## src/rtl/fetch_unit_if.sv

```systemverilog
// Handshake bundle between the fetch stage, instruction memory, decode and branch resolution.
// master = fetch unit side, slave = the environment around it.
interface fetch_unit_if;
  logic        imem_req_valid;
  logic        imem_req_ready;
  logic [31:0] imem_req_addr;
  logic        imem_rsp_valid;
  logic [31:0] imem_rsp_data;
  logic        if_valid;
  logic        if_ready;
  logic [31:0] if_pc;
  logic [31:0] if_instr;
  logic        redirect_valid;
  logic [31:0] redirect_pc;

  modport master (
    output imem_req_valid, imem_req_addr, if_valid, if_pc, if_instr,
    input  imem_req_ready, imem_rsp_valid, imem_rsp_data, if_ready,
           redirect_valid, redirect_pc
  );

  modport slave (
    input  imem_req_valid, imem_req_addr, if_valid, if_pc, if_instr,
    output imem_req_ready, imem_rsp_valid, imem_rsp_data, if_ready,
           redirect_valid, redirect_pc
  );
endinterface

```

## src/rtl/fetch_unit.sv

```systemverilog
// Instruction fetch: credit-limited in-order requests to imem, prefetch FIFO toward decode,
// redirect flush with a drop counter that discards stale in-flight responses.
module fetch_unit #(
  parameter logic [31:0] RESET_PC = 32'h0000_0000,
  parameter int          DEPTH    = 4,
  parameter int          CNT_W    = $clog2(DEPTH + 1)
) (
  input  logic          clk,
  input  logic          reset,
  fetch_unit_if.master  bus
);

  localparam int PTR_W = (DEPTH > 1) ? $clog2(DEPTH) : 1;

  logic [31:0]      pc;
  logic [31:0]      rsp_pc;
  logic [CNT_W-1:0] count;
  logic [CNT_W-1:0] outstanding;
  logic [CNT_W-1:0] drop_cnt;
  logic [PTR_W-1:0] wr_ptr;
  logic [PTR_W-1:0] rd_ptr;
  logic [31:0]      pc_mem    [DEPTH];
  logic [31:0]      instr_mem [DEPTH];

  logic        credit_ok;
  logic        req_fire;
  logic        rsp_fire;
  logic        push;
  logic        pop;
  logic [31:0] target_pc;

  function automatic logic [PTR_W-1:0] ptr_inc(input logic [PTR_W-1:0] p);
    return (p == PTR_W'(DEPTH - 1)) ? '0 : p + PTR_W'(1);
  endfunction

  // Outstanding requests and buffered entries share one pool of DEPTH slots, so the FIFO never overflows.
  assign credit_ok = ((CNT_W+1)'(outstanding) + (CNT_W+1)'(count)) < (CNT_W+1)'(DEPTH);

  assign bus.imem_req_valid = !reset && !bus.redirect_valid && credit_ok;
  assign bus.imem_req_addr  = pc;
  assign req_fire           = bus.imem_req_valid && bus.imem_req_ready;

  // A response with nothing outstanding is a leftover from before reset.
  assign rsp_fire  = bus.imem_rsp_valid && (outstanding != '0);
  assign push      = rsp_fire && (drop_cnt == '0) && !bus.redirect_valid;

  assign bus.if_valid = (count != '0) && !bus.redirect_valid;
  assign bus.if_pc    = (count != '0) ? pc_mem[rd_ptr]    : '0;
  assign bus.if_instr = (count != '0) ? instr_mem[rd_ptr] : '0;
  assign pop          = bus.if_valid && bus.if_ready;

  assign target_pc = bus.redirect_pc & ~32'h3;

  always_ff @(posedge clk or posedge reset) begin
    if (reset) begin
      pc          <= RESET_PC;
      rsp_pc      <= RESET_PC;
      count       <= '0;
      outstanding <= '0;
      drop_cnt    <= '0;
      wr_ptr      <= '0;
      rd_ptr      <= '0;
    end else begin
      outstanding <= outstanding + CNT_W'(req_fire) - CNT_W'(rsp_fire);
      if (bus.redirect_valid) begin
        pc       <= target_pc;
        rsp_pc   <= target_pc;
        count    <= '0;
        wr_ptr   <= '0;
        rd_ptr   <= '0;
        // Everything still in flight after this edge belongs to the old stream.
        drop_cnt <= outstanding - CNT_W'(rsp_fire);
      end else begin
        if (req_fire)
          pc <= pc + 32'd4;
        if (rsp_fire && (drop_cnt != '0))
          drop_cnt <= drop_cnt - CNT_W'(1);
        if (push) begin
          wr_ptr <= ptr_inc(wr_ptr);
          rsp_pc <= rsp_pc + 32'd4;
        end
        if (pop)
          rd_ptr <= ptr_inc(rd_ptr);
        count <= count + CNT_W'(push) - CNT_W'(pop);
      end
    end
  end

  always_ff @(posedge clk) begin
    if (push) begin
      pc_mem[wr_ptr]    <= rsp_pc;
      instr_mem[wr_ptr] <= bus.imem_rsp_data;
    end
  end

endmodule

```

## src/flat_wrapper.sv

```systemverilog
// flat-port wrapper written by rule: the top's interface ports become plain ports
module fetch_unit_flat 
#(
  parameter logic [31:0] RESET_PC = 32'h0000_0000,
  parameter int          DEPTH    = 4,
  parameter int          CNT_W    = $clog2(DEPTH + 1)
)
  (clk, reset, bus_imem_req_valid, bus_imem_req_addr, bus_if_valid, bus_if_pc, bus_if_instr, bus_imem_req_ready, bus_imem_rsp_valid, bus_imem_rsp_data, bus_if_ready, bus_redirect_valid, bus_redirect_pc);
  fetch_unit_if bus_i ();
  input  logic clk;
  input  logic reset;
  output wire logic [$bits(bus_i.imem_req_valid)-1:0] bus_imem_req_valid;
  output wire logic [$bits(bus_i.imem_req_addr)-1:0] bus_imem_req_addr;
  output wire logic [$bits(bus_i.if_valid)-1:0] bus_if_valid;
  output wire logic [$bits(bus_i.if_pc)-1:0] bus_if_pc;
  output wire logic [$bits(bus_i.if_instr)-1:0] bus_if_instr;
  input wire logic [$bits(bus_i.imem_req_ready)-1:0] bus_imem_req_ready;
  input wire logic [$bits(bus_i.imem_rsp_valid)-1:0] bus_imem_rsp_valid;
  input wire logic [$bits(bus_i.imem_rsp_data)-1:0] bus_imem_rsp_data;
  input wire logic [$bits(bus_i.if_ready)-1:0] bus_if_ready;
  input wire logic [$bits(bus_i.redirect_valid)-1:0] bus_redirect_valid;
  input wire logic [$bits(bus_i.redirect_pc)-1:0] bus_redirect_pc;
  assign bus_imem_req_valid = bus_i.imem_req_valid;
  assign bus_imem_req_addr = bus_i.imem_req_addr;
  assign bus_if_valid = bus_i.if_valid;
  assign bus_if_pc = bus_i.if_pc;
  assign bus_if_instr = bus_i.if_instr;
  assign bus_i.imem_req_ready = bus_imem_req_ready;
  assign bus_i.imem_rsp_valid = bus_imem_rsp_valid;
  assign bus_i.imem_rsp_data = bus_imem_rsp_data;
  assign bus_i.if_ready = bus_if_ready;
  assign bus_i.redirect_valid = bus_redirect_valid;
  assign bus_i.redirect_pc = bus_redirect_pc;
  fetch_unit #(.RESET_PC(RESET_PC), .DEPTH(DEPTH), .CNT_W(CNT_W)) u_core (.clk(clk), .reset(reset), .bus(bus_i));
endmodule
```

## config.mk

```make
export PLATFORM = asap7
export DESIGN_NAME = fetch_unit_flat
export DESIGN_NICKNAME = d
export VERILOG_FILES = /design/src/rtl/fetch_unit_if.sv /design/src/rtl/fetch_unit.sv /design/src/flat_wrapper.sv
export SDC_FILE = /design/constraint.sdc
export NUM_CORES = 1
export LEC_CHECK = 0
export ABC_AREA = 1
export BUFFER_PORTS_ARGS = -buffer_cell BUFx2_ASAP7_75t_R
export CORE_ASPECT_RATIO = 1.75
export CORE_UTILIZATION = 30
export CORNER = TC
export CTS_BUF_LIST = BUFx16f_ASAP7_75t_R
export CTS_CLUSTER_SIZE = 16
export DETAILED_ROUTE_END_ITERATION = 10
export PLACE_DENSITY = 0.48
export SLEW_MARGIN = 20
export SYNTH_ARGS = -nofsm -noshare
export SYNTH_HDL_FRONTEND = slang
export SYNTH_SLANG_ARGS = --single-unit
```

## constraint.sdc

```tcl
# times in ps, capacitances in fF
create_clock -name clk -period 1190 [get_ports clk]
set_input_delay 59.5 -clock clk [delete_from_list [all_inputs] [get_ports clk]]
set_output_delay 59.5 -clock clk [all_outputs]
set_load 5 [all_outputs]
```

; ---- Word level (Yosys, flattened, before mapping)
; Memory sizes are Yosys's and may differ from the RTL's.
; Cells that the tools add are included.
[totals]
register_bits = 77
ram_bits = 256
input_bits = 70
elab_cells = 59
memories = 2
[mem_list]
columns = name, words, width, read_ports, rd_clocked_by_memory_dff, write_ports, line_no
row1 = u_core.instr_mem, 4, 32, 1, 0, 1, fetch_unit.sv:23  ; logic [31:0] instr_mem [DEPTH];
row2 = u_core.pc_mem, 4, 32, 1, 0, 1, fetch_unit.sv:22  ; logic [31:0] pc_mem [DEPTH];
[classes]
add_sub_neg = 11
magnitude_cmp = 1
n_eq_ne = 2
n_mux = 17
reduce_logical = 19
[ops]
columns = operator, n
row1 = 32-bit 2-to-1 mux, 6
row2 = "32-bit by 3-bit adder with 32-bit output, second input constant", 2
row3 = 2-bit 2-to-1 mux, 6
row4 = 1-bit logical AND, 9
row5 = 3-bit 2-to-1 mux, 3
row6 = 3-bit nonzero test, 3
row7 = 3-bit by 1-bit subtractor with 3-bit output, 3
row8 = 2-bit nonzero test, 4
row9 = 3-bit by 1-bit adder with 3-bit output, 2
row10 = "2-bit by 1-bit adder with 2-bit output, second input constant", 2
row11 = 3-bit by 3-bit adder with 4-bit output, 1
row12 = "2-bit equality test, second input constant", 2
row13 = "4-bit by 3-bit < comparator with 1-bit output, second input constant", 1
row14 = 3-bit logical NOT, 1
row15 = "3-bit by 1-bit subtractor with 3-bit output, second input constant", 1
row16 = 1-bit logical NOT, 2
row17 = 1-bit 2-to-1 mux, 2

; ---- Depth between registers and ports, before layout
; Gate-level depths: netlist (run 1).
[logic_depth]
word_depth = 7
ltp_mapped = 10

; ---- Worst setup path before layout (run 1)
; OpenSTA, ideal clock, no wires.
[synth_path]
path_type = input -> register
from = input port reset
to = register u_core.pc[2] (netlist: u_core.bus.imem_req_addr[2])
setup_time_ps = 19.6
arrival_ps = 514.8
required_time_ps = 1170.4
slack_ps = 655.5
cell_stages = 8
path_buffers = 1
cell_sequence = INVx1 -> AND4x1 -> NAND3x1 -> NOR2x2 -> INVx2 -> BUFx3 -> OAI21x1 -> AO21x1
[synth_between]
elab_chain_cells = 5
[synth_lines]
columns = item, line_no
row1 = start: declaration, flat_wrapper.sv:11  ; input logic reset;
row2 = 1-bit logical NOT, fetch_unit.sv:39  ; assign bus.imem_req_valid = !reset && !bus.redirect_valid && credit_ok;
row3 = 1-bit logical AND (2 in a row), fetch_unit.sv:39
row4 = 1-bit logical AND, fetch_unit.sv:41  ; assign req_fire = bus.imem_req_valid && bus.imem_req_ready;
row5 = 2-bit nonzero test (no source line), n/a
row6 = end signal: assignment, fetch_unit.sv:66  ; pc <= target_pc;
row7 = end signal: assignment, fetch_unit.sv:75  ; pc <= pc + 32'd4;
row8 = end: declaration, fetch_unit.sv:15  ; logic [31:0] pc;
; No other way between the ends.
; A chain may end at the register's enable or synchronous reset.

; ---- Worst setup path after layout (run 1)
[layout_path]
from = register u_core.outstanding[1]
to = memory u_core.instr_mem[3][16]
[layout_between]
elab_chain_cells = 6
[layout_lines]
columns = item, line_no
row1 = start: declaration, fetch_unit.sv:18  ; logic [CNT_W-1:0] outstanding;
row2 = start signal: assignment, fetch_unit.sv:64  ; outstanding <= outstanding + CNT_W'(req_fire) - CNT_W'(rsp_fire);
row3 = 3-bit nonzero test, fetch_unit.sv:44  ; assign rsp_fire = bus.imem_rsp_valid && (outstanding != '0);
row4 = 1-bit logical AND, fetch_unit.sv:44
row5 = 1-bit logical AND (2 in a row), fetch_unit.sv:45  ; assign push = rsp_fire && (drop_cnt == '0) && !bus.redirect_valid;
row6 = 1-bit 2-to-1 mux, fetch_unit.sv:90  ; if (push) begin
row7 = 1-bit 2-to-1 mux (implied by the code), fetch_unit.sv:92  ; instr_mem[wr_ptr] <= bus.imem_rsp_data;
row8 = end: declaration, fetch_unit.sv:23
; No other way between the ends.

==> metrics.json, run 1 <==
{
  "status": {"value": "completed"},
  "vias": {"value": 15900},
  "via_density_per_instance": {"value": 7.21},
  "synth-compound-area-share": {"value": 0.308},
  "detailedPlace.worstSlack": {"value": 672, "unit": "ps"},
  "io_pins": {"value": 168},
  "worstPathMaxFanout": {"value": 52},
  "total_grt_overflow": {"value": 0},
  "detailed_router_iteration_count_before_antenna_repair": {"value": 3},
  "n_antenna_cell": {"value": 0},
  "final.min_clock_period": {"value": 526, "unit": "ps"},
  "layout-area-overhead-vs-synth": {"value": 10.1, "unit": "%"},
  "post_cts_hold_buffer_count": {"value": 0},
  "place.port_buffers": {"value": 161},
  "placeableCoreArea": {"value": 773, "unit": "um^2"},
  "routed_wl": {"value": 5490, "unit": "um"},
  "global_route.usage.total": {"value": 0.0724},
  "cts-buffers-inserted": {"value": 24},
  "ys_dominant_reg_cell": {"value": "DFFHQNx1_ASAP7_75t_R"},
  "gp_congestion": {"value": 0.549},
  "max_cap_violations": {"value": 0},
  "syn_inst": {"value": 1767},
  "cts_root_buffer": {"value": "BUFx16f_ASAP7_75t_R"},
  "synth_async_sr_flop_share": {"value": 0.227},
  "layoutNonFillerInstCount": {"value": 2206},
  "rows": {"value": 136},
  "f_max": {"value": 1.90, "unit": "GHz"},
  "initial_core_util": {"value": 0.303},
  "critical_path_end_type": {"value": "register"},
  "clock_latency": {"value": 78, "unit": "ps"},
  "timing.setup.tns": {"value": 0, "unit": "ps"},
  "route.detailed.drc": {"value": 0},
  "cts_repair_resize_count": {"value": 0},
  "period_share": {"value": 0.442},
  "post_synth_and_or_nand_nor_area_fraction": {"value": 0.188},
  "rrSetupSlack": {"value": 664, "unit": "ps"},
  "finalSetupViolations": {"value": 0},
  "maximum_number_of_pins_on_one_net_before_global_route_repair": {"value": 126},
  "ys_seq_area_frac": {"value": 0.427},
  "route.antenna.remaining_nets": {"value": 0},
  "cts_post_setup_buffers_inserted": {"value": 0},
  "powerDensity": {"value": 5080, "unit": "nW/um^2"},
  "die_height": {"value": 38.9, "unit": "um"},
  "syn-mean-instance-area": {"value": 0.132, "unit": "um^2"},
  "final-max-slew-violation-count": {"value": 0},
  "drive_above_1_share": {"value": 0.289},
  "dieWidth": {"value": 23.1, "unit": "um"},
  "wire_length_of_the_first_global_routing_pass": {"value": 8410, "unit": "um"},
  "combinational_family_with_the_most_area_after_synthesis": {"value": "compound AO/OA/AOI/OAI gates"},
  "crit_type": {"value": "register to register"},
  "numPlacedInstances": {"value": 2171},
  "synth_adder_area_share": {"value": 0.000872},
  "timing.final.hold_violations": {"value": 0},
  "clk_transition_reported_paths": {"value": 15, "unit": "ps"},
  "rsz0062_at_grt": {"value": "no"},
  "worstHoldPathType": {"value": "input pin to register"},
  "tritoncts": {"value": "done"},
  "die_area": {"value": 900, "unit": "um^2"},
  "p_leak": {"value": 222, "unit": "nW"},
  "synth.lib_cells_used.distinct": {"value": 35},
  "totalPowerFinal": {"value": 1.31, "unit": "mW"},
  "critPathLaunchType": {"value": "register"},
  "initialDrtViolationCount": {"value": 222},
  "post-dp-hpwl": {"value": 3430, "unit": "um"},
  "clockBufferDepth": {"value": 3},
  "power.ir.vdd_worst": {"value": 2.09, "unit": "mV"},
  "synthesis.yosys.warnings": {"value": 1},
  "synth_xor_area_frac": {"value": 0.0144},
  "final_nets": {"value": 1998},
  "finalClockSkew": {"value": 8.38, "unit": "ps"},
  "avgRoutedWirePerCell": {"value": 2.49, "unit": "um"},
  "grt_pass1_vias": {"value": 15100},
  "required": {"value": 1252, "unit": "ps"},
  "syn-cell-area": {"value": 234, "unit": "um^2"},
  "crit_arrival": {"value": 587, "unit": "ps"},
  "setup_ws": {"value": 664, "unit": "ps"},
  "post_synthesis_sequential_element_count": {"value": 321},
  "htree_levels": {"value": 1},
  "timing.max_slew.rel_slack": {"value": 0.255},
  "max_slew.worst_pin.slew": {"value": 238, "unit": "ps"},
  "cts.sink_count": {"value": 321}
}
## synth_stat cells (all sizes together) (5+ instances only)
cell / count / area [um^2]
BUF: 119 / 9.99
AOI21: 83 / 9.68
NOR2: 68 / 6.12
OR4: 5 / 0.510
OA21: 277 / 28.3
NAND2: 321 / 28.3
NAND3: 11 / 1.76
DFFASRHQN: 73 / 27.7
OR3: 12 / 1.05
INV: 96 / 4.26
AND3: 15 / 1.31
AND2: 38 / 3.32
AO21: 289 / 25.3
XOR2: 20 / 3.21
OAI21: 65 / 7.58
AND4: 7 / 0.714
DFFHQN: 248 / 72.3
## sequential cells by signal, indices dropped and copies added, names as in the netlist, 3 cells and up
register / cells
u_core.count: 3
u_core.rsp_pc: 30
u_core.drop_cnt: 3
u_core.outstanding: 3
u_core.bus.imem_req_addr: 30
u_core.instr_mem: 128
u_core.pc_mem: 120
## logic make-up (layout without fill, tap and decap cells)
family,count (synthesis),in the layout
XOR/XNOR,21,21
AND/OR/NAND/NOR,485,485
other,2,77
flip-flops,321,321
AO/OA/AOI/OAI,722,722
adder cells (fa/ha/maj),1,1
buffers and inverters,215,307
## placed cells by master, fill, tap and decap left out, drive strengths merged
cell type | netlist | final
CKINVDC | 0 | 1
AO31 | 1 | 1
INV | 96 | 103
NAND2 | 321 | 321
AO221 | 4 | 4
AO21 | 289 | 289
XNOR2 | 1 | 1
DFFHQN | 248 | 248
AO22 | 1 | 1
OR3 | 12 | 12
OA211 | 1 | 1
AOI21 | 83 | 83
NOR3 | 4 | 4
AND2 | 38 | 38
AND3 | 15 | 15
OA21 | 277 | 277
TIEHI | 1 | 73
OAI21 | 65 | 65
AOI211 | 1 | 1
XOR2 | 20 | 20
DFFASRHQN | 73 | 73
TIELO | 1 | 4
NOR2 | 68 | 68
BUF | 119 | 203
FA | 1 | 1
AND4 | 7 | 7
OR4 | 5 | 5
OR2 | 4 | 4
NAND3 | 11 | 11
## through the flow
stage | utilization | cell area (um^2) | hold slack (ps)
3_3_place_gp | 0.321 | 249 | 59.0
4_1_cts | 0.333 | 257 | 0.287
2_1_floorplan | - | 237 | 56.8
6_report | 0.333 | 258 | 6.20
3_5_place_dp | 0.321 | 249 | 59.6
5_1_grt | 0.333 | 258 | 2.71
## per-layer routing
| metal | up-vias | track usage | wire, um |
|---|---|---|---|
| M5 | 0 | 0.0116 | 92 |
| M1 | 6130 | - | - |
| M6 | 0 | 0 | 0 |
| M7 | - | 0 | 0 |
| M2 | 9110 | 0.169 | 2250 |
| M3 | 602 | 0.154 | 2790 |
| M4 | 72 | 0.0153 | 351 |
## worst paths after layout
check                                 startpoint                      endpoint  cells past startpoint
min in group asynchronous                  reset  u_core.bus.imem_req_addr[22]                      2
setup / recovery           u_core.outstanding[1]       u_core.instr_mem[3][16]                      7
hold / removal               bus_redirect_pc[31]             u_core.rsp_pc[31]                      3
hold reg to reg               u_core.drop_cnt[2]            u_core.drop_cnt[2]                      1
setup reg to reg           u_core.outstanding[1]       u_core.instr_mem[3][16]                      7
max in group asynchronous                  reset  u_core.bus.imem_req_addr[12]                      3
## area by class of cell
class,count,area (um^2)
Multi-Input combinational cell,1229,120
Inverter,96,4.32
Clock buffer,25,8.02
Timing Repair Buffer,178,13.7
Tie cell,77,3.37
Fill cell,3604,516
Clock inverter,8,0.685
Sequential cell,321,100
Tap cell,272,7.93
## report_power, final
part	total [mW]	internal (mW)	leakage, nW	switching [mW]
Sequential	0.490	0.434	66.1	0.0559
Combinational	0.553	0.238	142	0.315
Clock	0.265	0.146	13.3	0.119
Total	1.31	0.819	222	0.490
## worst max-delay path, cell delays in order, from the launching register on
cell,delay [ps]
DFFASRHQNx1_ASAP7_75t_R,72
NAND2x1_ASAP7_75t_R,21
OAI21x1_ASAP7_75t_R,36
NOR2x2_ASAP7_75t_R,39
NAND2x2_ASAP7_75t_R,44
OR3x1_ASAP7_75t_R,102
BUFx3_ASAP7_75t_R,102
OA21x2_ASAP7_75t_R,48
No activity file was read; power rests on OpenSTA's default activity.
==> run 2: changes to the inputs <==
==> constraint.sdc (replaced) <==
# times in ps, capacitances in fF
create_clock -name clk -period 540 [get_ports clk]
set_input_delay 27 -clock clk [delete_from_list [all_inputs] [get_ports clk]]
set_output_delay 27 -clock clk [all_outputs]
set_load 5 [all_outputs]
==> run 2 against run 1 <==
Compared with the run above: die area is the same; via count grew 2.2%; highest routed layer unchanged; clock power grew 120%; largest cell class unchanged; clock skew grew 0.44 ps; combinational power grew 120%.
==> metrics.json, run 2 (synthesized netlist as in run 1, its figures left out) <==
{
  "mostFrequentLayoutCell": {"value": "NAND2x1_ASAP7_75t_R"},
  "maximum_number_of_pins_on_one_net_before_global_route_repair": {"value": 126, "change": "unchanged"},
  "swShare": {"value": 0.374, "change": "about the same"},
  "pwr-share-seq": {"value": 0.372, "change": "-0.003"},
  "tritoncts": {"value": "done"},
  "total_grt_overflow": {"value": 0, "change": "unchanged"},
  "wire_length_of_the_first_global_routing_pass": {"value": 8550, "unit": "um", "change": "+1.7%"},
  "route.m4.wl": {"value": 353, "unit": "um", "change": "+0.57%"},
  "cts_post_setup_buffers_inserted": {"value": 0, "change": "unchanged"},
  "internal-power": {"value": 1.81, "unit": "mW", "change": "+120%"},
  "die_area": {"value": 900, "unit": "um^2", "change": "unchanged"},
  "totalPowerFinal": {"value": 2.90, "unit": "mW", "change": "+120%"},
  "largest_register_ff_count": {"value": 128, "change": "unchanged"},
  "f_max": {"value": 2.41, "unit": "GHz", "change": "+27%"},
  "max_slew.worst_pin.slew": {"value": 196, "unit": "ps", "change": "-42.1 ps"},
  "drive_above_1_share": {"value": 0.327, "change": "+0.0388"},
  "netSwitchingPower": {"value": 1.09, "unit": "mW", "change": "+120%"},
  "power_frac_clock": {"value": 0.202, "change": "about the same"},
  "clock_latency": {"value": 77, "unit": "ps", "change": "about the same"},
  "critical_path_end_type": {"value": "register"},
  "p_comb_frac": {"value": 0.425, "change": "+0.002"},
  "htree_levels": {"value": 1, "change": "unchanged"},
  "initial_core_util": {"value": 0.303, "change": "unchanged"},
  "io_pins": {"value": 168, "change": "unchanged"},
  "post-dp-hpwl": {"value": 3440, "unit": "um", "change": "+0.32%"},
  "timing.setup.tns": {"value": 0, "unit": "ps", "change": "unchanged"},
  "timing.critical_path.cells": {"value": "NAND2x1 -> OAI21x1 -> NOR2x2 -> NAND2x2 -> NOR2x2 -> NAND2x2 -> BUFx10 -> OA21x2"},
  "critPathLaunchType": {"value": "register"},
  "global_route.usage.total": {"value": 0.0734, "change": "+0.000971"},
  "timing.final.hold_violations": {"value": 0, "change": "unchanged"},
  "reg_top3": {"value": "u_core.instr_mem x128, u_core.pc_mem x120"},
  "crit_arrival": {"value": 472, "unit": "ps", "change": "-115 ps"},
  "p_leak": {"value": 230, "unit": "nW", "change": "+3.8%"},
  "placeableCoreArea": {"value": 773, "unit": "um^2", "change": "unchanged"},
  "numPlacedInstances": {"value": 2173, "change": "+0.092%"},
  "rsz0062_at_grt": {"value": "no"},
  "period_share": {"value": 0.768, "change": "+0.326"},
  "routed_wl": {"value": 5540, "unit": "um", "change": "+1.0%"},
  "status": {"value": "completed"},
  "most_frequent_cells_in_the_layout": {"value": "NAND2x1_ASAP7_75t_R (318), AO21x1_ASAP7_75t_R (289), OA21x2_ASAP7_75t_R (277), BUFx2_ASAP7_75t_R (273), DFFHQNx1_ASAP7_75t_R (248)"},
  "registers.top_by_ff_count": {"value": "u_core.instr_mem"},
  "critical_path_buf_inv_count": {"value": 1, "change": "unchanged"},
  "final_nets": {"value": 2110, "change": "+5.6%"},
  "finish.utilization": {"value": 0.344, "change": "+0.0110"},
  "cts.sink_count": {"value": 321, "change": "unchanged"},
  "finalClockSkew": {"value": 8.82, "unit": "ps", "change": "+0.443 ps"},
  "place.port_buffers": {"value": 161, "change": "unchanged"},
  "detailed_router_iteration_count_before_antenna_repair": {"value": 3, "change": "unchanged"},
  "layoutNonFillerInstCount": {"value": 2319, "change": "+5.1%"},
  "timing.critical_path.slowest_stage_cell": {"value": "DFFASRHQNx1_ASAP7_75t_R"},
  "final.min_clock_period": {"value": 415, "unit": "ps", "change": "-111 ps"},
  "timing.max_slew.rel_slack": {"value": 0.386, "change": "+0.132"},
  "required": {"value": 598, "unit": "ps", "change": "-654 ps"},
  "die_height": {"value": 38.9, "unit": "um", "change": "unchanged"},
  "cts-buffers-inserted": {"value": 24, "change": "unchanged"},
  "largest_delay_share_family_worst_path": {"value": "simple AND/OR/NAND/NOR gates"},
  "avgRoutedWirePerCell": {"value": 2.39, "unit": "um", "change": "-3.9%"},
  "rows": {"value": 136, "change": "unchanged"},
  "wl_m2": {"value": 2240, "unit": "um", "change": "-0.67%"},
  "worstHoldPathType": {"value": "input pin to register"},
  "worstPathMaxFanout": {"value": 124, "change": "+140%"},
  "final-max-slew-violation-count": {"value": 0, "change": "unchanged"},
  "via_density_per_instance": {"value": 7.02, "change": "-2.7%"},
  "route.antenna.remaining_nets": {"value": 0, "change": "unchanged"},
  "n_antenna_cell": {"value": 0, "change": "unchanged"},
  "finalSetupViolations": {"value": 0, "change": "unchanged"},
  "clk_transition_reported_paths": {"value": 14, "unit": "ps", "change": "about the same"},
  "max_cap_violations": {"value": 0, "change": "unchanged"},
  "cts_root_buffer": {"value": "BUFx16f_ASAP7_75t_R"},
  "cpPeakStageDelay": {"value": 71, "unit": "ps", "change": "-31 ps"},
  "m3WireLength": {"value": 2860, "unit": "um", "change": "+2.5%"},
  "gp_congestion": {"value": 0.543, "change": "-1.1%"},
  "route.detailed.drc": {"value": 0, "change": "unchanged"},
  "power.ir.vdd_worst": {"value": 4.60, "unit": "mV", "change": "+120%"},
  "powerDensity": {"value": 10900, "unit": "nW/um^2", "change": "+110%"},
  "grt_pass1_vias": {"value": 15600, "change": "+3.4%"},
  "dieWidth": {"value": 23.1, "unit": "um", "change": "unchanged"},
  "clockBufferDepth": {"value": 3, "change": "unchanged"},
  "fillers": {"value": 3672, "change": "+1.9%"},
  "initialDrtViolationCount": {"value": 248, "change": "+12%"},
  "layout-area-overhead-vs-synth": {"value": 13.8, "unit": "%"},
  "vias": {"value": 16300, "change": "+2.2%"},
  "crit_type": {"value": "register to register"}
}
-- run 2: cell types whose count changed in the layout (fill, tap and decap cells not counted), sizes merged --
cell and delta:
BUF +112, INV +1
-- run 2: layout make-up --
| type | count | area (um^2) | area share |
|---|---|---|---|
| well taps | 272 | 7.93 | 0.0298 |
| clock inverters | 9 | 0.729 | 0.00274 |
| inverters | 96 | 4.32 | 0.0162 |
| flip-flops and latches | 321 | 100 | 0.376 |
| multi-input cells | 1229 | 120 | 0.450 |
| clock buffers | 25 | 8.02 | 0.0301 |
| repair buffers | 290 | 22.1 | 0.0832 |
| tie cells | 77 | 3.37 | 0.0127 |
-- run 2: routing by layer --
| layer | track usage | up-vias | share of wire |
|---|---|---|---|
| M7 | 0 | - | 0 |
| M6 | 0 | 0 | 0 |
| M5 | 0.0111 | 0 | 0.017 |
| M4 | 0.0148 | 77 | 0.064 |
| M3 | 0.162 | 619 | 0.52 |
| M2 | 0.166 | 9219 | 0.40 |
| M1 | - | 6355 | - |
-- run 2: worst paths after layout --
check | start | to | slack (ps) | cells after the start
min in group asynchronous | reset | u_core.bus.imem_req_addr[14] | 11 | 4
setup reg to reg | u_core.outstanding[1] | u_core.instr_mem[0][10] | 125 | 8
hold reg to reg | u_core.drop_cnt[2] | u_core.drop_cnt[2] | 59 | 1
max in group asynchronous | reset | u_core.rsp_pc[29] | 398 | 5
hold / removal | bus_redirect_pc[10] | u_core.rsp_pc[10] | 6 | 5
setup / recovery | u_core.outstanding[1] | u_core.instr_mem[0][10] | 125 | 8
-- run 2: through the flow --
stage          area (um^2)  worst slack [ps]  hold WS (ps)
3_3_place_gp           249               133          57.2
2_1_floorplan          237              38.0          34.5
6_report               266               125          6.24
4_1_cts                266               119        0.0430
5_1_grt                266               110          3.12
3_5_place_dp           249               131          57.7
-- run 2: power groups by stage --
stage	clock (mW)	combinational, mW	sequential, mW
2_1_floorplan	0	1.01	1.09
3_3_place_gp	0	1.23	1.10
3_5_place_dp	0	1.24	1.10
4_1_cts	0.599	1.25	1.08
5_1_grt	0.619	1.30	1.09
6_report	0.587	1.23	1.08
-- run 2: repair_timing --
item,CTS,global route
gates resized for setup,0,0
hold buffers,112,0
endpoints found under the hold margin,215,0
-- run 2: worst register-to-register path, stage by stage (launching register included) --
cell and delay, ps:
DFFASRHQNx1_ASAP7_75t_R 71, NAND2x1_ASAP7_75t_R 21, OAI21x1_ASAP7_75t_R 36, NOR2x2_ASAP7_75t_R 39, NAND2x2_ASAP7_75t_R 46, NOR2x2_ASAP7_75t_R 31, NAND2x2_ASAP7_75t_R 16, BUFx10_ASAP7_75t_R 60
OA21x2_ASAP7_75t_R 77
